This design was run with a modified .lib file in place of the original IHP SG13G2 PDK's. Gate delays, capacitances and power were changed (see the excerpt below), so these are not the results of the original IHP SG13G2. The PDK's .lef, .gds and wire RC files are unchanged.

$ cat config.mk
export PLATFORM = ihp-sg13g2
export DESIGN_NAME = eth_tx_arbiter
export DESIGN_NICKNAME = d
export VERILOG_FILES = /design/src/rtl/eth_tx_arbiter.sv
export SDC_FILE = /design/constraint.sdc
export NUM_CORES = 1
export LEC_CHECK = 0
export BUFFER_PORTS_ARGS = -buffer_cell sg13g2_buf_4
export CORE_UTILIZATION = 46
export CTS_CLUSTER_DIAMETER = 80
export CTS_CLUSTER_SIZE = 6
export DETAILED_ROUTE_END_ITERATION = 10
export GPL_TIMING_DRIVEN = 0
export LIB_FILES = /design/modified/sg13g2_stdcell_typ_1p20V_25C.lib
export PLACE_DENSITY = 0.73
export SLEW_MARGIN = 20
export SYNTH_ARGS = -nofsm -noshare
export SYNTH_HDL_FRONTEND = slang
export SYNTH_SLANG_ARGS = --single-unit
$ cat constraint.sdc
create_clock -name mac_clk -period 1.8 [get_ports mac_clk]
set_clock_uncertainty 0.2 [all_clocks]
set_input_delay 0.09 -clock mac_clk [delete_from_list [all_inputs] [get_ports mac_clk]]
set_output_delay 0.09 -clock mac_clk [all_outputs]
set_load 0.01 [all_outputs]
$ cat src/rtl/eth_tx_arbiter.sv
// Round-robin frame arbiter in front of the GMII transmit framer: pads runts, truncates giants, spaces frames.
// Define ARB_PRIORITY_EN to give source 0 strict priority over the round-robin sources.
module eth_tx_arbiter #(
  parameter int NUM_REQ       = 2,
  parameter int MIN_FRAME_LEN = 60,
  parameter int MAX_FRAME_LEN = 1514,
  parameter int GAP_CYCLES    = 12
) (
  input  logic                 mac_clk,
  input  logic                 reset,
  input  logic [NUM_REQ-1:0]   req_valid,
  input  logic [8*NUM_REQ-1:0] req_data,
  input  logic [NUM_REQ-1:0]   req_last,
  output logic [NUM_REQ-1:0]   req_ready,
  output logic [7:0]           out_data,
  output logic                 out_valid,
  output logic                 out_last,
  input  logic                 out_ready,
  output logic [NUM_REQ-1:0]   grant,
  output logic                 busy,
  output logic                 trunc_pulse
);

  localparam int IW = (NUM_REQ > 1) ? $clog2(NUM_REQ) : 1;
  localparam int GW = $clog2(GAP_CYCLES + 1);
  localparam logic [10:0] MIN_L = 11'(MIN_FRAME_LEN);
  localparam logic [10:0] MAX_L = 11'(MAX_FRAME_LEN);

  localparam logic [2:0] S_IDLE  = 3'd0;
  localparam logic [2:0] S_PASS  = 3'd1;
  localparam logic [2:0] S_PAD   = 3'd2;
  localparam logic [2:0] S_DRAIN = 3'd3;
  localparam logic [2:0] S_GAP   = 3'd4;

  logic [2:0]         state_q, state_d;
  logic [NUM_REQ-1:0] grant_q, grant_d;
  logic [IW-1:0]      gidx_q, gidx_d;
  logic [IW-1:0]      rr_q, rr_d;
  logic [10:0]        cnt_q, cnt_d;
  logic [GW-1:0]      gap_q, gap_d;

  logic [10:0]        cnt_inc;
  logic               xfer;
  logic               found;
  logic [IW-1:0]      sel;
  logic [IW-1:0]      idx;

  assign cnt_inc = cnt_q + 11'd1;
  assign xfer    = out_valid && out_ready;
  assign grant   = grant_q;
  assign busy    = (state_q != S_IDLE);

  always_comb begin
    found = 1'b0;
    sel   = '0;
    idx   = '0;
`ifdef ARB_PRIORITY_EN
    if (req_valid[0]) begin
      found = 1'b1;
    end else begin
      // rr_q only ever holds 1..NUM_REQ-1 in this mode
      for (int i = 1; i < NUM_REQ; i++) begin
        idx = IW'(((int'(rr_q) - 1 + i) % (NUM_REQ - 1)) + 1);
        if (!found && req_valid[idx]) begin
          found = 1'b1;
          sel   = idx;
        end
      end
    end
`else
    for (int i = 1; i <= NUM_REQ; i++) begin
      idx = IW'((int'(rr_q) + i) % NUM_REQ);
      if (!found && req_valid[idx]) begin
        found = 1'b1;
        sel   = idx;
      end
    end
`endif
  end

  // out_last depends only on count and req_last, so it stays stable while stalled
  always_comb begin
    out_data    = 8'h00;
    out_valid   = 1'b0;
    out_last    = 1'b0;
    req_ready   = '0;
    trunc_pulse = 1'b0;
    case (state_q)
      S_PASS: begin
        out_data          = req_data[{gidx_q, 3'b000} +: 8];
        out_valid         = req_valid[gidx_q];
        req_ready[gidx_q] = out_ready;
        if (req_last[gidx_q]) begin
          out_last = (cnt_inc >= MIN_L);
        end else if (cnt_inc == MAX_L) begin
          out_last    = 1'b1;
          trunc_pulse = out_ready && req_valid[gidx_q];
        end
      end
      S_PAD: begin
        out_valid = 1'b1;
        out_last  = (cnt_inc == MIN_L);
      end
      S_DRAIN: req_ready[gidx_q] = 1'b1;
      default: ;
    endcase
  end

  always_comb begin
    state_d = state_q;
    grant_d = grant_q;
    gidx_d  = gidx_q;
    rr_d    = rr_q;
    cnt_d   = cnt_q;
    gap_d   = '0;
    case (state_q)
      S_IDLE: begin
        if (found) begin
          grant_d      = '0;
          grant_d[sel] = 1'b1;
          gidx_d       = sel;
          cnt_d        = '0;
          state_d      = S_PASS;
`ifdef ARB_PRIORITY_EN
          if (sel != '0) rr_d = sel;
`else
          rr_d = sel;
`endif
        end
      end
      S_PASS: begin
        if (xfer) begin
          cnt_d = cnt_inc;
          if (req_last[gidx_q]) state_d = (cnt_inc >= MIN_L) ? S_GAP : S_PAD;
          else if (cnt_inc == MAX_L) state_d = S_DRAIN;
        end
      end
      S_PAD: begin
        if (xfer) begin
          cnt_d = cnt_inc;
          if (cnt_inc == MIN_L) state_d = S_GAP;
        end
      end
      S_DRAIN: begin
        if (req_valid[gidx_q] && req_last[gidx_q]) state_d = S_GAP;
      end
      S_GAP: begin
        if (gap_q == GW'(GAP_CYCLES - 1)) begin
          state_d = S_IDLE;
          grant_d = '0;
        end else begin
          gap_d = gap_q + GW'(1);
        end
      end
      default: begin
        state_d = S_IDLE;
        grant_d = '0;
      end
    endcase
  end

  always_ff @(posedge mac_clk) begin
    if (reset) begin
      state_q <= S_IDLE;
      grant_q <= '0;
      gidx_q  <= '0;
      rr_q    <= IW'(NUM_REQ - 1);
      cnt_q   <= '0;
      gap_q   <= '0;
    end else begin
      state_q <= state_d;
      grant_q <= grant_d;
      gidx_q  <= gidx_d;
      rr_q    <= rr_d;
      cnt_q   <= cnt_d;
      gap_q   <= gap_d;
    end
  end

endmodule

$ cat ihp-sg13g2_excerpts/config.mk
# Excerpt of ihp-sg13g2/config.mk
# A value set with ?= is a default, which the design's own settings replace.
export DONT_USE_CELLS += \
sg13g2_lgcp_1 \
sg13g2_sighold \
sg13g2_slgcp_1 \
sg13g2_dfrbp_2
export IO_PLACER_V ?= Metal2
export IO_PLACER_H ?= Metal3
export MIN_ROUTING_LAYER    ?= Metal2
export MAX_ROUTING_LAYER    ?= Metal5
$ cat ihp-sg13g2_excerpts/tech.lef
# Excerpt of ihp-sg13g2/lef/sg13g2_tech.lef
LAYER Metal1
  TYPE ROUTING ;
  DIRECTION HORIZONTAL ;
  PITCH 0.42 ;
  WIDTH 0.16 ;
END Metal1
LAYER Metal2
  TYPE ROUTING ;
  DIRECTION VERTICAL ;
  PITCH 0.48 ;
  WIDTH 0.20 ;
END Metal2
LAYER Metal3
  TYPE ROUTING ;
  DIRECTION HORIZONTAL ;
  PITCH 0.42 ;
  WIDTH 0.20 ;
END Metal3
LAYER Metal4
  TYPE ROUTING ;
  DIRECTION VERTICAL ;
  PITCH 0.48 ;
  WIDTH 0.20 ;
END Metal4
LAYER Metal5
  TYPE ROUTING ;
  DIRECTION HORIZONTAL ;
  PITCH 0.42 ;
  WIDTH 0.20 ;
END Metal5
# Excerpt of ihp-sg13g2/lef/sg13g2_stdcell.lef
SITE CoreSite
  CLASS CORE ;
  SIZE 0.48 BY 3.78 ;
END CoreSite
$ cat ihp-sg13g2_excerpts/setRC.tcl
# Excerpt of ihp-sg13g2/setRC.tcl
# kohm/um and pF/um, for estimates until the routed wires are extracted.
set_layer_rc -layer Metal2 -resistance 2.53519E-03 -capacitance 1.69121E-04
set_layer_rc -layer Metal3 -resistance 1.54329E-03 -capacitance 1.82832E-04
set_layer_rc -layer Metal4 -resistance 6.31424E-04 -capacitance 1.66454E-04
set_layer_rc -layer Metal5 -resistance 6.84051E-04 -capacitance 8.57431E-05
set_wire_rc -signal -resistance 2.07259E-03 -capacitance 1.73072E-04
set_wire_rc -clock -resistance 2.48603E-03 -capacitance 1.44812E-04
$ cat ihp-sg13g2_excerpts/modified/cells.lib
/* modified .lib: these are not the original PDK's values */
/* Excerpt of the modified library that the flow read. It holds, for a selection of cell families,
   the type with the most total area after synthesis of the first run. It also covers part of the
   worst setup path after synthesis of the first run. Some of that path's arcs have their delay
   table, with only the index points near the path's slews and loads. Where several tables fit an
   arc's edges, the slowest sets its delay; tables that set no delay on this path are left out.
   Further tables are examples, with their first few index points only. Other cells, attributes and
   tables are omitted. */
/* /design/modified/sg13g2_stdcell_typ_1p20V_25C.lib (modified) */
library (sg13g2_stdcell_typ_1p20V_25C) {
  delay_model : table_lookup;
  capacitive_load_unit (1,pf);
  leakage_power_unit : "1pW";
  time_unit : "1ns";
  voltage_unit : "1V";
  nom_voltage : 1.2;
  power_lut_template (POWER_7x7ds1) {
    variable_1 : input_transition_time;
    variable_2 : total_output_net_capacitance;
  }
  lu_table_template (TIMING_DELAY_7x7ds1) {
    variable_1 : input_net_transition;
    variable_2 : total_output_net_capacitance;
  }
  power_lut_template (passive_POWER_7x1ds1) {
    variable_1 : input_transition_time;
  }
  cell (sg13g2_a21oi_1) {
    area : 9.072;
    cell_leakage_power : 49.2251;
    pin (Y) {
      direction : "output";
      function : "!((A1*A2)+B1)";
      internal_power () {
        related_pin : "B1";
        rise_power (POWER_7x7ds1) {
          index_1 ("0.0186, 0.0966, 0.174");
          index_2 ("0.001, 0.0234, 0.039");
          values ( \
            "0.00246935, 0.00296204, 0.00291659", \
            "0.0024039, 0.00268801, 0.0027409", \
            "0.00257347, 0.00260372, 0.00266924" \
          );
        }
      }
    }
    pin (A1) {
      direction : "input";
      capacitance : 0.00277281;
    }
    pin (A2) {
      direction : "input";
      capacitance : 0.00280553;
    }
    pin (B1) {
      direction : "input";
      capacitance : 0.00264803;
    }
  }
  cell (sg13g2_a221oi_1) {
    area : 14.5152;
    pin (Y) {
      direction : "output";
      function : "!((A1*A2)+(B1*B2)+C1)";
      timing () {
        related_pin : "B1";
        timing_sense : negative_unate;
        timing_type : combinational;
        when : "(A1 * !A2 * B2 * !C1)";
        cell_fall (TIMING_DELAY_7x7ds1) {
          index_1 ("0.0186, 0.0966");
          index_2 ("0.001, 0.0234");
          values ( \
            "0.0406718, 0.125083", \
            "0.0687393, 0.162752" \
          );
        }
      }
    }
    pin (A1) {
      direction : "input";
      capacitance : 0.00272923;
    }
    pin (A2) {
      direction : "input";
      capacitance : 0.00276227;
    }
    pin (B1) {
      direction : "input";
      capacitance : 0.00269057;
    }
    pin (B2) {
      direction : "input";
      capacitance : 0.00277894;
    }
    pin (C1) {
      direction : "input";
      capacitance : 0.00262743;
    }
  }
  cell (sg13g2_and2_1) {
    area : 9.072;
    cell_leakage_power : 93.5748;
    pin (X) {
      direction : "output";
      function : "(A*B)";
    }
    pin (A) {
      direction : "input";
      capacitance : 0.0021866;
    }
    pin (B) {
      direction : "input";
      capacitance : 0.00218106;
    }
  }
  cell (sg13g2_and3_1) {
    area : 12.7008;
    pin (X) {
      direction : "output";
      function : "(A*B*C)";
      timing () {
        related_pin : "C";
        timing_sense : positive_unate;
        timing_type : combinational;
        cell_rise (TIMING_DELAY_7x7ds1) {
          index_1 ("0.0186, 0.0966");
          index_2 ("0.001, 0.0234");
          values ( \
            "0.0823728, 0.142659", \
            "0.1056, 0.166409" \
          );
        }
      }
    }
    pin (A) {
      direction : "input";
      capacitance : 0.00218072;
    }
    pin (B) {
      direction : "input";
      capacitance : 0.00216239;
    }
    pin (C) {
      direction : "input";
      capacitance : 0.00216933;
    }
  }
  cell (sg13g2_buf_8) {
    area : 23.5872;
    cell_leakage_power : 408.687;
    pin (X) {
      direction : "output";
      function : "A";
      timing () {
        related_pin : "A";
        timing_sense : positive_unate;
        timing_type : combinational;
        cell_rise (TIMING_DELAY_7x7ds1) {
          index_1 ("0.0186, 0.0966");
          index_2 ("0.001, 0.1872, 0.312");
          values ( \
            "0.0441376, 0.101682, 0.136337", \
            "0.074006, 0.132479, 0.167016" \
          );
        }
      }
    }
    pin (A) {
      direction : "input";
      capacitance : 0.00736657;
    }
  }
  cell (sg13g2_dfrbpq_1) {
    area : 48.9888;
    cell_leakage_power : 280.784;
    pin (Q) {
      direction : "output";
      function : "IQ";
      timing () {
        related_pin : "CLK";
        timing_sense : non_unate;
        timing_type : rising_edge;
        cell_rise (TIMING_DELAY_7x7ds1) {
          index_1 ("0.0186, 0.0966");
          index_2 ("0.001, 0.0234");
          values ( \
            "0.212584, 0.301316", \
            "0.263681, 0.353195" \
          );
        }
      }
    }
    pin (CLK) {
      direction : "input";
      capacitance : 0.00227114;
      internal_power () {
        rise_power (passive_POWER_7x1ds1) {
          index_1 ("0.0186, 0.0966");
          values ( \
            "0.0129248, 0.0124728" \
          );
        }
      }
    }
    pin (D) {
      direction : "input";
      capacitance : 0.00116409;
    }
    pin (RESET_B) {
      direction : "input";
      capacitance : 0.00417106;
    }
    ff (IQ,IQN) {
      clear : "RESET_B'";
      clocked_on : "CLK";
      next_state : "D";
    }
  }
  cell (sg13g2_inv_1) {
    area : 5.4432;
    cell_leakage_power : 25.2013;
    pin (Y) {
      direction : "output";
      function : "!(A)";
      timing () {
        related_pin : "A";
        timing_sense : negative_unate;
        timing_type : combinational;
        cell_rise (TIMING_DELAY_7x7ds1) {
          index_1 ("0.0186, 0.0966, 0.174");
          index_2 ("0.001, 0.0234, 0.039");
          values ( \
            "0.0168631, 0.0696155, 0.105072", \
            "0.0326634, 0.104451, 0.14132", \
            "0.0405566, 0.132045, 0.173214" \
          );
        }
      }
    }
    pin (A) {
      direction : "input";
      capacitance : 0.00255203;
    }
  }
  cell (sg13g2_mux2_1) {
    area : 18.144;
    cell_leakage_power : 91.1454;
    pin (X) {
      direction : "output";
      function : "(!S*A0)+(S*A1)";
      timing () {
        related_pin : "A0";
        timing_sense : positive_unate;
        timing_type : combinational;
        cell_rise (TIMING_DELAY_7x7ds1) {
          index_1 ("0.0186, 0.0966");
          index_2 ("0.001, 0.0234");
          values ( \
            "0.0606548, 0.114873", \
            "0.08792, 0.142394" \
          );
        }
      }
    }
    pin (A0) {
      direction : "input";
      capacitance : 0.00247469;
    }
    pin (A1) {
      direction : "input";
      capacitance : 0.0025673;
    }
    pin (S) {
      direction : "input";
      capacitance : 0.00449478;
    }
  }
  cell (sg13g2_nand2_1) {
    area : 7.2576;
    cell_leakage_power : 31.6858;
    pin (Y) {
      direction : "output";
      function : "!(A*B)";
    }
    pin (A) {
      direction : "input";
      capacitance : 0.0032611;
    }
    pin (B) {
      direction : "input";
      capacitance : 0.00336528;
    }
  }
  cell (sg13g2_nand3b_1) {
    area : 12.7008;
    pin (Y) {
      direction : "output";
      function : "!(!A_N*B*C)";
      timing () {
        related_pin : "A_N";
        timing_sense : positive_unate;
        timing_type : combinational;
        cell_fall (TIMING_DELAY_7x7ds1) {
          index_1 ("0.0186, 0.0966, 0.174");
          index_2 ("0.001, 0.0234");
          values ( \
            "0.0677718, 0.190511", \
            "0.095861, 0.218617", \
            "0.113147, 0.235969" \
          );
        }
      }
    }
    pin (A_N) {
      direction : "input";
      capacitance : 0.00251149;
    }
    pin (B) {
      direction : "input";
      capacitance : 0.00335959;
    }
    pin (C) {
      direction : "input";
      capacitance : 0.00337852;
    }
  }
  cell (sg13g2_nor2_1) {
    area : 7.2576;
    cell_leakage_power : 30.6817;
    pin (Y) {
      direction : "output";
      function : "!(A+B)";
      timing () {
        related_pin : "A";
        timing_sense : negative_unate;
        timing_type : combinational;
        cell_rise (TIMING_DELAY_7x7ds1) {
          index_1 ("0.0186, 0.0966");
          index_2 ("0.001, 0.0234");
          values ( \
            "0.0398505, 0.164271", \
            "0.0623301, 0.193838" \
          );
        }
      }
      internal_power () {
        related_pin : "B";
        rise_power (POWER_7x7ds1) {
          index_1 ("0.0186, 0.0966, 0.174");
          index_2 ("0.001, 0.0234");
          values ( \
            "0.00182498, 0.00216632", \
            "0.00175682, 0.00195938", \
            "0.00188272, 0.00194131" \
          );
        }
      }
    }
    pin (A) {
      direction : "input";
      capacitance : 0.00325353;
    }
    pin (B) {
      direction : "input";
      capacitance : 0.00312339;
    }
  }
  cell (sg13g2_o21ai_1) {
    area : 9.072;
    cell_leakage_power : 55.7216;
    pin (Y) {
      direction : "output";
      function : "!((A1+A2)*B1)";
      timing () {
        related_pin : "A1";
        timing_sense : negative_unate;
        timing_type : combinational;
        cell_rise (TIMING_DELAY_7x7ds1) {
          index_1 ("0.0186, 0.0966, 0.174");
          index_2 ("0.001, 0.0234");
          values ( \
            "0.0741941, 0.248226", \
            "0.105837, 0.284196", \
            "0.126411, 0.314979" \
          );
        }
      }
    }
    pin (A1) {
      direction : "input";
      capacitance : 0.00340527;
    }
    pin (A2) {
      direction : "input";
      capacitance : 0.00337401;
    }
    pin (B1) {
      direction : "input";
      capacitance : 0.00324173;
    }
  }
  cell (sg13g2_or2_1) {
    area : 9.072;
    cell_leakage_power : 58.5964;
    pin (X) {
      direction : "output";
      function : "(A+B)";
      timing () {
        related_pin : "A";
        timing_sense : positive_unate;
        timing_type : combinational;
        cell_rise (TIMING_DELAY_7x7ds1) {
          index_1 ("0.0186, 0.0966, 0.174");
          index_2 ("0.001, 0.0234, 0.039");
          values ( \
            "0.0434024, 0.0942026, 0.127646", \
            "0.0720184, 0.123222, 0.156706", \
            "0.0904727, 0.142345, 0.175798" \
          );
        }
      }
    }
    pin (A) {
      direction : "input";
      capacitance : 0.00244406;
    }
    pin (B) {
      direction : "input";
      capacitance : 0.00227415;
    }
  }
  cell (sg13g2_tiehi) {
    area : 7.2576;
    cell_leakage_power : 23.2264;
    pin (L_HI) {
      direction : "output";
      function : "1";
    }
  }
  cell (sg13g2_xnor2_1) {
    area : 14.5152;
    cell_leakage_power : 75.9591;
    pin (Y) {
      direction : "output";
      function : "!(A^B)";
      timing () {
        related_pin : "A";
        timing_sense : non_unate;
        timing_type : combinational;
        cell_rise (TIMING_DELAY_7x7ds1) {
          index_1 ("0.0186, 0.0966");
          index_2 ("0.001, 0.0234");
          values ( \
            "0.056028, 0.192007", \
            "0.0843959, 0.22514" \
          );
        }
      }
    }
    pin (A) {
      direction : "input";
      capacitance : 0.00601532;
    }
    pin (B) {
      direction : "input";
      capacitance : 0.00544449;
    }
  }
}
# results with the modified .lib
; Cells and area after synthesis of the first run, for the excerpt's cell types
[synth_cells_by_type]
columns = cell_type, count, total_area_um2
row1 = dfrbpq_1, 22, 1077.8
row2 = nor2_1, 31, 225.0
row3 = a21oi_1, 23, 208.7
row4 = and2_1, 15, 136.1
row5 = o21ai_1, 15, 136.1
row6 = a221oi_1, 8, 116.1
row7 = nand2_1, 16, 116.1
row8 = and3_1, 7, 88.9
row9 = inv_1, 14, 76.2
row10 = mux2_1, 4, 72.6
row11 = buf_8, 3, 70.8
row12 = xnor2_1, 3, 43.5
row13 = or2_1, 2, 18.1
row14 = nand3b_1, 1, 12.7
row15 = tiehi, 1, 7.3
row16 = types not in the excerpt (18), 53, 540.6
row17 = all cells, 218, 2946.5

; Worst setup path after synthesis of the first run, arc by arc
; Ideal clock, no wire load.
[synth_launch]
kind = flip-flop to flip-flop
launch_clock_arrival_ns = 0.0000
[synth_arcs]
columns = cell_type, arc, edges, in_slew_ns, fanout, output_load_pF, arc_delay_ns
row1 = dfrbpq_1, CLK->Q, rise->rise, 0.0000, 5, 0.0146, 0.2541
row2 = and3_1, B->X, rise->rise, 0.0943, 1, 0.0075, 0.1208
row3 = buf_8, A->X, rise->rise, 0.0401, 9, 0.0283, 0.0608
row4 = and3_1, C->X, rise->rise, 0.0225, 1, 0.0075, 0.1010
row5 = buf_8, A->X, rise->rise, 0.0396, 8, 0.0271, 0.0603
row6 = and4_2, D->X, rise->rise, 0.0220, 4, 0.0117, 0.1539
row7 = a221oi_1, B1->Y, rise->fall, 0.0473, 1, 0.0025, 0.0568
row8 = nand3b_1, A_N->Y, fall->fall, 0.0624, 2, 0.0078, 0.1206
row9 = o21ai_1, A1->Y, fall->rise, 0.0886, 1, 0.0012, 0.1038
[synth_capture]
t_arrival_ns = 1.0321
t_required_ns = 1.4241
setup_slack_ns = 0.3919

# results with the modified .lib
==> impl_metrics.csv, run 1 <==
group,metric,value,unit
power_and_ir_drop,powerDensity,505,nW/um^2
route,wl,6450,um
run,drv_cap,0,
route,wl_metal4,245,um
clock_network,root_buffer,"buf_4",
clock_network,clockBufferDepth,2,
synthesis,muxShareOfSynthArea,0.0314,
sta,finalCriticalPeriod,1.67,ns
placement,dp_hpwl,5180,um
finish,multi_input_area,1620,sq um
critical_path,worstPathRequired,1.51,ns
floorplan,rows,20,
power_and_ir_drop,vdd_drop_max,4.90,mV
critical_path,r2r-start,"gap_q[0]",
finish,fill_cells,342,
finish,area_growth,30.4,%
synthesis,yosysWarnings,1,
clock_network,cts.sinks,22,
sta,tightest_slew,0.261,ns
synthesis,synthTopCellsByArea,"dfrbpq_1 (37%), nor2_1 (7.6%), a21oi_1 (7.1%), and2_1 (4.6%), o21ai_1 (4.6%)",
critical_path,critPathLaunchType,"register",
critical_path,cp-endpoint,"out_last",
sta,fanout_violations,0,
floorplan,core,6020,sq um
power_and_ir_drop,seq_power_share,0.449,
placement,portBuffers,37,
clock_network,htree_levels,2,
finish,seq_area,1080,sq um
route,wire_per_inst,21.8,um
route,dr.pass1.iters,4,
route,drtAntennaViolNets,0,
global_route,antenna_found_initial,0,
power_and_ir_drop,cell_internal_pwr,1420,uW
sta,hold_viol,0,
global_route,grt_max_degree,9,
floorplan,initial_core_util,0.489,
placement,dpl_cell_area,3710,sq um
critical_path,endpoint_kind,"output port",
sta,fmax,598,MHz
synthesis,synthSimpleGateAreaFrac,0.321,
global_route,grt_pass1_vias,1734,
route,drc,0,
clock_network,clk_pin_slew_worst_paths,0.03,ns
synthesis,ys_seq_area_frac,0.366,
power_and_ir_drop,pwr-share-clk,0.136,
route,vias,1678,
synthesis,syn-cell-area,2950,sq um
finish,fin_area,3840,sq um
critical_path,rrSetupSlack,0.18,ns
hold_path,hold_class,"in -> reg",
power_and_ir_drop,p_sw,522,uW
synthesis,synth_commonest_cells,"nor2_1 (31), a21oi_1 (23), dfrbpq_1 (22), nand2_1 (16)",
route,via_per_inst,5.67,
finish,drive_gt1_frac,0.199,
sta,final.setup.tns,0,ns
synthesis,avgSynthCellArea,13.5,sq um
clock_network,clk_latency,0.14,ns
synthesis,synth_comb_area_leader,"simple AND/OR/NAND/NOR gates",
critical_path,r2r-end,"state_q[2]",
global_route,grt_pass1_wl,10500,um
synthesis,synth_compound_area_frac,0.172,
critical_path,cp.arrival,1.38,ns
finish,diodes,0,
synthesis,ys.flop_type,"dfrbpq_1",
sta,fin_crit_sh,0.929,
floorplan,die_h,115,um
global_route,grtUsageTotal,0.0721,
route,wl_metal3,2480,um
status,status,"finished, final reports clean",
synthesis,yosys_register_bits,22,
global_route,grt-ovfl-total,0,
finish,fin_nets,319,
power_and_ir_drop,power_frac_comb,0.415,
floorplan,die_area,13200,sq um
critical_path,critPathMaxFanout,8,
power_and_ir_drop,p_leak,0.0686,uW
critical_path,critPathKind,"reg -> out",
synthesis,synthCells,218,
synthesis,synth.most_common_cell,"nor2_1",
sta,maxSlewHeadroom,0.896,
floorplan,io_pins,39,
synthesis,yosysUniqueCellTypes,33,
floorplan,tapCellCount,0,
floorplan,die_w,115,um
synthesis,synth_xor_area_frac,0.0246,
critical_path,critPathLaunch,"cnt_q[1]",
synthesis,post-synth-top-area-cell,"dfrbpq_1",
sta,maxSlewViolCount,0,
clock_network,cts_tree,"built",
sta,setup_viol_count_final,0,
clock_network,cts_made_buffers,5,
power_and_ir_drop,switching_share,0.269,
synthesis,synth_top_area_share,0.366,
sta,rsz0062_at_grt,"false",
route,wl_metal2,3720,um
placement,place_congestion,0.471,
critical_path,reg2regPathDepth,6,
route,drt_iter0_drc,128,
repair_timing:
item,in CTS,in global routing
setup endpoints to repair,0,2
gates resized for setup,0,2
hold endpoints to repair,2,0
setup buffers,0,1
hold buffers,2,0
flip-flops by register name, summed over array words and instances (netlist names):
signal,cells
rr_q,1
grant,2
gidx_q,1
state_q,3
cnt_q,11
gap_q,4
power groups by stage:
| stage | Clock (uW) | Sequential [uW] | Combinational, uW |
|---|---|---|---|
| 6_report | 264 | 873 | 806 |
| 5_1_grt | 292 | 876 | 884 |
| 4_1_cts | 273 | 872 | 807 |
| 3_5_place_dp | 0 | 880 | 798 |
| 3_3_place_gp | 0 | 878 | 769 |
| 2_1_floorplan | 0 | 879 | 474 |
critical path, cell delays in order (launching register included):
cell      delay, ns
dfrbpq_1       0.28
and3_1         0.13
buf_8          0.06
buf_2          0.08
and3_1         0.11
buf_8          0.06
and4_2         0.17
a221oi_1       0.08
a22oi_1        0.10
o21ai_1        0.09
buf_4          0.08
layout make-up:
class | instances | share of cell area
multi-input combinational | 167 | 0.421
sequential | 22 | 0.281
timing repair buffer | 50 | 0.169
tie | 22 | 0.0415
buffer | 13 | 0.0415
clock buffer | 7 | 0.0236
inverter | 15 | 0.0217
cells in the final DEF, fill, tap and decap left out, types with 3 or more instances in the layout:
cell type	Yosys	routed
and2_1	15	15
xnor2_1	3	3
buf_4	2	44
nand2_1	16	16
inv_1	14	14
tiehi	1	22
dfrbpq_1	22	21
nor2_1	31	31
o21ai_1	15	15
mux2_1	4	4
nor3_1	8	8
buf_8	3	3
a22oi_1	3	3
nand2b_1	3	3
buf_2	1	4
nor2b_1	6	6
a221oi_1	8	8
nand3_1	10	10
buf_1	7	17
a21oi_1	23	23
and3_1	7	7
cells by family after synthesis:
logic type             count (synthesis)
AND/OR/NAND/NOR                      107
other                                  1
multiplexers                           5
XOR/XNOR                               5
buffers and inverters                 28
flip-flops                            22
AO/OA/AOI/OAI                         50
how the worst min path moves through the flow:
| stage | startpoint | end | slack [ns] | cells past startpoint |
|---|---|---|---|---|
| CTS | req_valid[0] | gidx_q | 0.01 | 4 |
| floorplan | out_ready | trunc_pulse | 0.04 | 2 |
| detailed placement | reset | cnt_q[7] | 0.02 | 2 |
| global route | req_valid[0] | gidx_q | 0.02 | 4 |
| finish | req_valid[0] | gidx_q | 0.02 | 4 |
| global placement | req_valid[1] | rr_q | 0.13 | 3 |
per-layer routing:
metal | vias to the layer above | share of wire | track usage
Metal3 | 55 | 0.38 | 0.102
Metal1 | 898 | - | -
Metal2 | 723 | 0.58 | 0.198
Metal5 | - | 0.0011 | 0
Metal4 | 2 | 0.038 | 0
metrics by stage:
step / worst slack [ns] / hold WS [ns] / total power, uW / cells / util
floorplan: 0.392 / 0.0409 / 1350 / 239 / -
global placement: 0.248 / 0.130 / 1650 / 276 / 0.604
detailed placement: 0.187 / 0.0195 / 1680 / 286 / 0.616
CTS: 0.0363 / 0.0106 / 1950 / 295 / 0.636
global route: 0.0304 / 0.0248 / 2050 / 296 / 0.638
finish: 0.127 / 0.0204 / 1940 / 296 / 0.638
Note: power is estimated with default switching activity, not from simulation.
==> run 2: changes to the inputs <==
- ABC_AREA: unset -> 1
- PLACE_DENSITY: 0.73 -> 0.7
# results with the modified .lib
==> run 2 against run 1 <==
  * Synthesized cell count grew 5.5%
  * Total power shrank 3.3%
  * Fmax shrank 4.0%
  * Critical path type is now reg -> reg
  * Highest routed layer is now Metal4
==> impl_metrics.csv, run 2 <==
group,metric,value,unit
finish,diodes,0,
floorplan,io_pins,39,
finish,fin_cells,322,
clock_network,clockBufferDepth,2,
sta,rsz0062_at_grt,"true",
finish,layout_common_cells,"nand2_1 (69), buf_4 (44), a21oi_1 (28)",
sta,fanout_violations,0,
floorplan,initial_core_util,0.478,
critical_path,cp.arrival,1.52,ns
power_and_ir_drop,powerDensity,491,nW/um^2
finish,fill_cells,323,
sta,tightest_slew,0.158,ns
clock_network,clk_pin_slew_worst_paths,0.03,ns
synthesis,synthTopCellsByArea,"dfrbpq_1 (39%), nand2_1 (18%), a21oi_1 (9.1%), nor2_1 (6.0%), inv_1 (4.3%)",
finish,fin_nets,345,
sta,fin_crit_sh,0.968,
hold_path,hold_path_startpoint,"req_valid[1]",
finish,largestRegisters,"cnt_q: 11 flops, gap_q: 4 flops, state_q: 3 flops",
critical_path,path_buf_inv,2,
hold_path,min_to,"gidx_q",
sta,setup_viol_count_final,0,
run,drv_cap,0,
route,vias,1724,
hold_path,hold_class,"in -> reg",
synthesis,avgSynthCellArea,12.1,sq um
clock_network,htree_levels,2,
critical_path,r2r-end,"state_q[0]",
route,drc,0,
synthesis,synth_commonest_cells,"nand2_1 (70), a21oi_1 (28), nor2_1 (23), dfrbpq_1 (22), inv_1 (22)",
floorplan,die_w,113,um
synthesis,yosysWarnings,1,
synthesis,ys.flop_type,"dfrbpq_1",
placement,place_congestion,0.474,
route,drtAntennaViolNets,0,
floorplan,core,5840,sq um
sta,hold_viol,0,
synthesis,synth.most_common_cell,"nand2_1",
route,drt_iter0_drc,94,
placement,dpl_cell_area,3540,sq um
global_route,grt-ovfl-total,0,
critical_path,critPathLaunchType,"register",
clock_network,clk_latency,0.14,ns
placement,portBuffers,38,
critical_path,endpoint_kind,"register",
global_route,antenna_found_initial,0,
critical_path,worstPathRequired,1.58,ns
synthesis,yosys_register_bits,22,
finish,largest_reg_flops,11,
synthesis,ys_seq_area_frac,0.386,
status,status,"finished, final reports clean",
finish,mostFrequentLayoutCell,"nand2_1",
critical_path,critPathLaunch,"cnt_q[1]",
synthesis,post-synth-top-area-cell,"dfrbpq_1",
synthesis,synthCells,230,
sta,finalCriticalPeriod,1.74,ns
critical_path,worstPathCellList,"nand3_1 > buf_1 > nor2_2 > nand3_1 > nor2b_2 > nand3_1 > nand2_1 > nand2_1 > nor2_2 > nand3_1 > buf_1 > nand2_2 > nand2_2 > nand2_1 > nand2_1 > nor2_1",
floorplan,rows,20,
route,dr.pass1.iters,4,
global_route,grt_pass1_wl,9320,um
sta,maxSlewViolCount,0,
floorplan,tapCellCount,0,
global_route,grt_max_degree,9,
sta,fmax,574,MHz
clock_network,cts_tree,"built",
critical_path,rrSetupSlack,0.06,ns
clock_network,cts.sinks,22,
critical_path,reg2regPathDepth,16,
critical_path,critPathKind,"reg -> reg",
power_and_ir_drop,p_leak,0.0636,uW
route,wire_per_inst,19.0,um
route,via_per_inst,5.35,
finish,fin_util,0.655,
global_route,grtUsageTotal,0.0653,
power_and_ir_drop,vdd_drop_max,15.5,mV
global_route,grt_pass1_vias,1648,
finish,largest_register,"cnt_q",
synthesis,yosysUniqueCellTypes,27,
critical_path,critPathMaxFanout,5,
synthesis,syn-cell-area,2790,sq um
finish,area_growth,37.1,%
floorplan,die_h,113,um
clock_network,cts_made_buffers,5,
floorplan,die_area,12700,sq um
placement,place_inst,295,
hold_path,hold_depth,5,
critical_path,slowest_delay,0.28,ns
critical_path,r2r-start,"cnt_q[1]",
route,wl,6120,um
critical_path,crit_family,"simple AND/OR/NAND/NOR gates",
finish,drive_gt1_frac,0.233,
clock_network,root_buffer,"buf_4",
placement,dp_hpwl,4640,um
critical_path,slowest_stage,"dfrbpq_2",
sta,maxSlewHeadroom,0.937,
finish,fin_area,3830,sq um
synthesis,synth_top_area_share,0.386,
-- run 2: area by class of cell --
class                   count  area, sq um  share of cell area
clock buffers               7         90.7              0.0237
plain buffers               5         43.5              0.0114
tie cells                  22          160              0.0417
repair buffers             64          760               0.199
multi-input cells         178         1560               0.407
flip-flops and latches     22         1080               0.283
inverters                  24          134              0.0351
-- run 2: where the power goes --
| part | internal [uW] | total (uW) | switching (uW) |
|---|---|---|---|
| combinational | 309 | 687 | 378 |
| clock | 161 | 267 | 106 |
| sequential | 889 | 925 | 36.1 |
-- run 2: kinds of logic (layout without fill, tap and decap cells) --
group,Yosys count,count (layout),synth area share
flip-flops,22,22,0.386
multiplexers,1,1,0.00715
XOR/XNOR,3,3,0.0156
other,1,22,0.00260
AND/OR/NAND/NOR,138,138,0.402
buffers and inverters,29,100,0.0637
AO/OA/AOI/OAI,36,36,0.123
-- run 2: routing by layer --
metal   vias to the layer above  GRT usage  wire, um
Metal1                      912          -         -
Metal2                      781      0.153      3110
Metal3                       31      0.112      2860
Metal4                        0          0       149
Metal5                        -          0         0
-- run 2: timing repair --
item	4_1_cts	5_1_grt
hold buffers	1	0
setup endpoints to repair	5	13
hold endpoints to repair	10	0
resized for setup	2	11
pin swaps	3	6
setup buffers	7	12
-- run 2: metrics by stage --
step	setup WS, ns	power, uW	TNS, ns	hold slack (ns)
4_1_cts	0.00200	1860	0	0.00151
6_report	0.0571	1880	0	0.00908
2_1_floorplan	0.130	1300	0	-0.0478
5_1_grt	-0.0859	1980	-0.377	0.0158
3_5_place_dp	-0.128	1590	-0.400	0.0269
3_3_place_gp	-0.106	1560	-0.303	0.0353
-- run 2: worst max path at each step --
stage | to | slack (ns) | cells after the start
after floorplan | state_q[2] | 0.13 | 12
after global placement | state_q[0] | -0.11 | 12
after detailed placement | state_q[0] | -0.13 | 12
after CTS | state_q[0] | 0.002 | 15
after global routing | state_q[1] | -0.09 | 16
final | state_q[0] | 0.06 | 16
-- run 2: worst reg2reg max path, delay by kind of cell, from the launching register on --
kind / cells / stage delay, ns
AND/OR/NAND/NOR: 14 / 0.95
buffers and inverters: 2 / 0.15
flip-flops: 1 / 0.28
==> run 3: changes to the inputs <==
- PLACE_DENSITY: 0.7 -> 0.69
- clock period: 1.8 -> 1.6 ns (I/O delays scaled with it)
# results with the modified .lib
==> run 3 against run 2 <==
  * Fmax is 1.0% higher
  * Critical path type unchanged
  * Sequential power increased by 12%
  * The flow now finishes with violations (hold timing, setup timing)
  * Sequential share of layout area shrank 1.2 points
  * Non-clock buffer count increased by 20
  * Utilization up 3.6 points
  * Largest power group unchanged
  * First-iteration DRC count up 30%
  * Combinational power rose by 29%
==> impl_metrics.csv, run 3 (synthesis results as in run 2) <==
group,metric,value,unit
status,status,"finished, violations left",
status,violations,"hold timing, setup timing",
critical_path,critPathKind,"reg -> reg",
global_route,grt-ovfl-total,0,
sta,tightest_slew,0.159,ns
clock_network,clk_pin_slew_worst_paths,0.04,ns
floorplan,die_w,113,um
sta,fmax,580,MHz
finish,mostFrequentLayoutCell,"nand2_1",
critical_path,worstPathRequired,1.39,ns
critical_path,critPathMaxFanout,5,
placement,place_congestion,0.477,
sta,holdWs,-0.129,ns
critical_path,rrSetupSlack,-0.13,ns
finish,diodes,0,
floorplan,initial_core_util,0.478,
finish,largest_reg_flops,11,
sta,fanout_violations,0,
clock_network,root_buffer,"buf_4",
sta,finalCriticalPeriod,1.73,ns
global_route,grt_pass1_wl,9690,um
finish,layout_common_cells,"nand2_1 (68), buf_4 (45), buf_1 (39)",
power_and_ir_drop,vdd_drop_max,7.18,mV
clock_network,hold_buffers,4,
floorplan,core,5840,sq um
finish,largest_register,"cnt_q",
route,via_per_inst,5.07,
route,vias,1738,
sta,fin_crit_sh,1.08,
global_route,grt_max_degree,9,
finish,fin_nets,365,
route,dr.pass1.iters,4,
power_and_ir_drop,powerDensity,550,nW/um^2
route,wl_metal4,166,um
floorplan,rows,20,
hold_path,hold_class,"in -> reg",
placement,portBuffers,38,
sta,maxSlewViolCount,0,
finish,fill_cells,313,
clock_network,cts.sinks,22,
global_route,grtUsageTotal,0.0667,
critical_path,cp.arrival,1.51,ns
floorplan,die_h,113,um
route,wl_metal2,3150,um
critical_path,endpoint_kind,"register",
route,drt_iter0_drc,122,
clock_network,htree_levels,2,
global_route,grt_pass1_vias,1742,
clock_network,cts_made_buffers,5,
clock_network,clockBufferDepth,2,
clock_network,clk_latency,0.14,ns
sta,rsz0062_at_grt,"true",
run,drv_cap,0,
sta,setup_slack,-0.125,ns
route,drc,0,
sta,setup_viol_count_final,6,
sta,hold_viol,6,
sta,maxSlewHeadroom,0.937,
floorplan,die_area,12700,sq um
clock_network,cts_tree,"built",
route,wire_per_inst,17.8,um
route,drtAntennaViolNets,0,
global_route,antenna_found_initial,0,
floorplan,io_pins,39,
finish,drive_gt1_frac,0.248,
power_and_ir_drop,p_total,2220,uW
power_and_ir_drop,p_leak,0.0596,uW
finish,area_growth,44.6,%
route,wl,6110,um
finish,largestRegisters,"cnt_q: 11 flops, gap_q: 4 flops, state_q: 3 flops",
critical_path,critPathLaunchType,"register",
route,wl_metal3,2790,um
floorplan,tapCellCount,0,
placement,dp_hpwl,4550,um
-- run 3: worst paths after layout --
check / to / start / cells after the start
setup / recovery: state_q[0] / cnt_q[2] / 16
hold / removal: cnt_q[2] / reset / 2
setup reg to reg: state_q[0] / cnt_q[2] / 16
hold reg to reg: gap_q[0] / gap_q[0] / 1
-- run 3: worst max-delay path, stage by stage (launching register included) --
cell	delay (ns)
dfrbpq_2	0.25
nand3_1	0.07
buf_2	0.08
nor2_2	0.07
nand3_1	0.09
nor2b_2	0.08
nand3_1	0.10
nand2_1	0.07
nand2_1	0.06
nor2_2	0.06
nand3_1	0.10
buf_2	0.08
nand2_2	0.03
nand2_2	0.07
nand2_1	0.04
nand2_1	0.05
nor2_2	0.04
-- run 3: cell type report --
cell class | instances | area (sq um) | share of cell area
inverter | 24 | 138 | 0.0342
timing repair buffer | 84 | 942 | 0.233
clock buffer | 7 | 88.9 | 0.0220
tie | 22 | 160 | 0.0396
buffer | 5 | 43.5 | 0.0108
multi-input combinational | 178 | 1570 | 0.388
sequential | 22 | 1090 | 0.271
clock inverter | 1 | 5.44 | 0.00135
-- run 3: timing repair --
action,4_1_cts,5_1_grt
endpoints found under the setup margin,13,16
hold endpoints to repair,12,6
setup buffers,23,14
gates resized for setup,8,12
pin swaps,4,14
-- run 3: metrics by stage --
| step | std cells | worst slack (ns) | area [sq um] | utilization | setup TNS [ns] |
|---|---|---|---|---|---|
| 2_1_floorplan | 251 | -0.0358 | 2950 | - | -0.107 |
| 3_3_place_gp | 289 | -0.254 | 3500 | 0.599 | -1.13 |
| 3_5_place_dp | 295 | -0.243 | 3550 | 0.607 | -1.36 |
| 4_1_cts | 330 | -0.0860 | 3910 | 0.669 | -0.463 |
| 5_1_grt | 343 | -0.295 | 4040 | 0.691 | -1.66 |
| 6_report | 343 | -0.125 | 4040 | 0.691 | -0.610 |
-- run 3: power breakdown --
group | switching [uW] | internal [uW]
Combinational | 452 | 432
Clock | 122 | 176
Sequential | 31.5 | 1010
Total | 605 | 1620
-- run 3: per-layer routing --
metal / share of wire / global-route usage / vias up
Metal1: - / - / 951
Metal2: 0.52 / 0.157 / 756
Metal3: 0.46 / 0.114 / 31
Metal4: 0.027 / 0.00152 / 0
Metal5: 0 / 0 / -
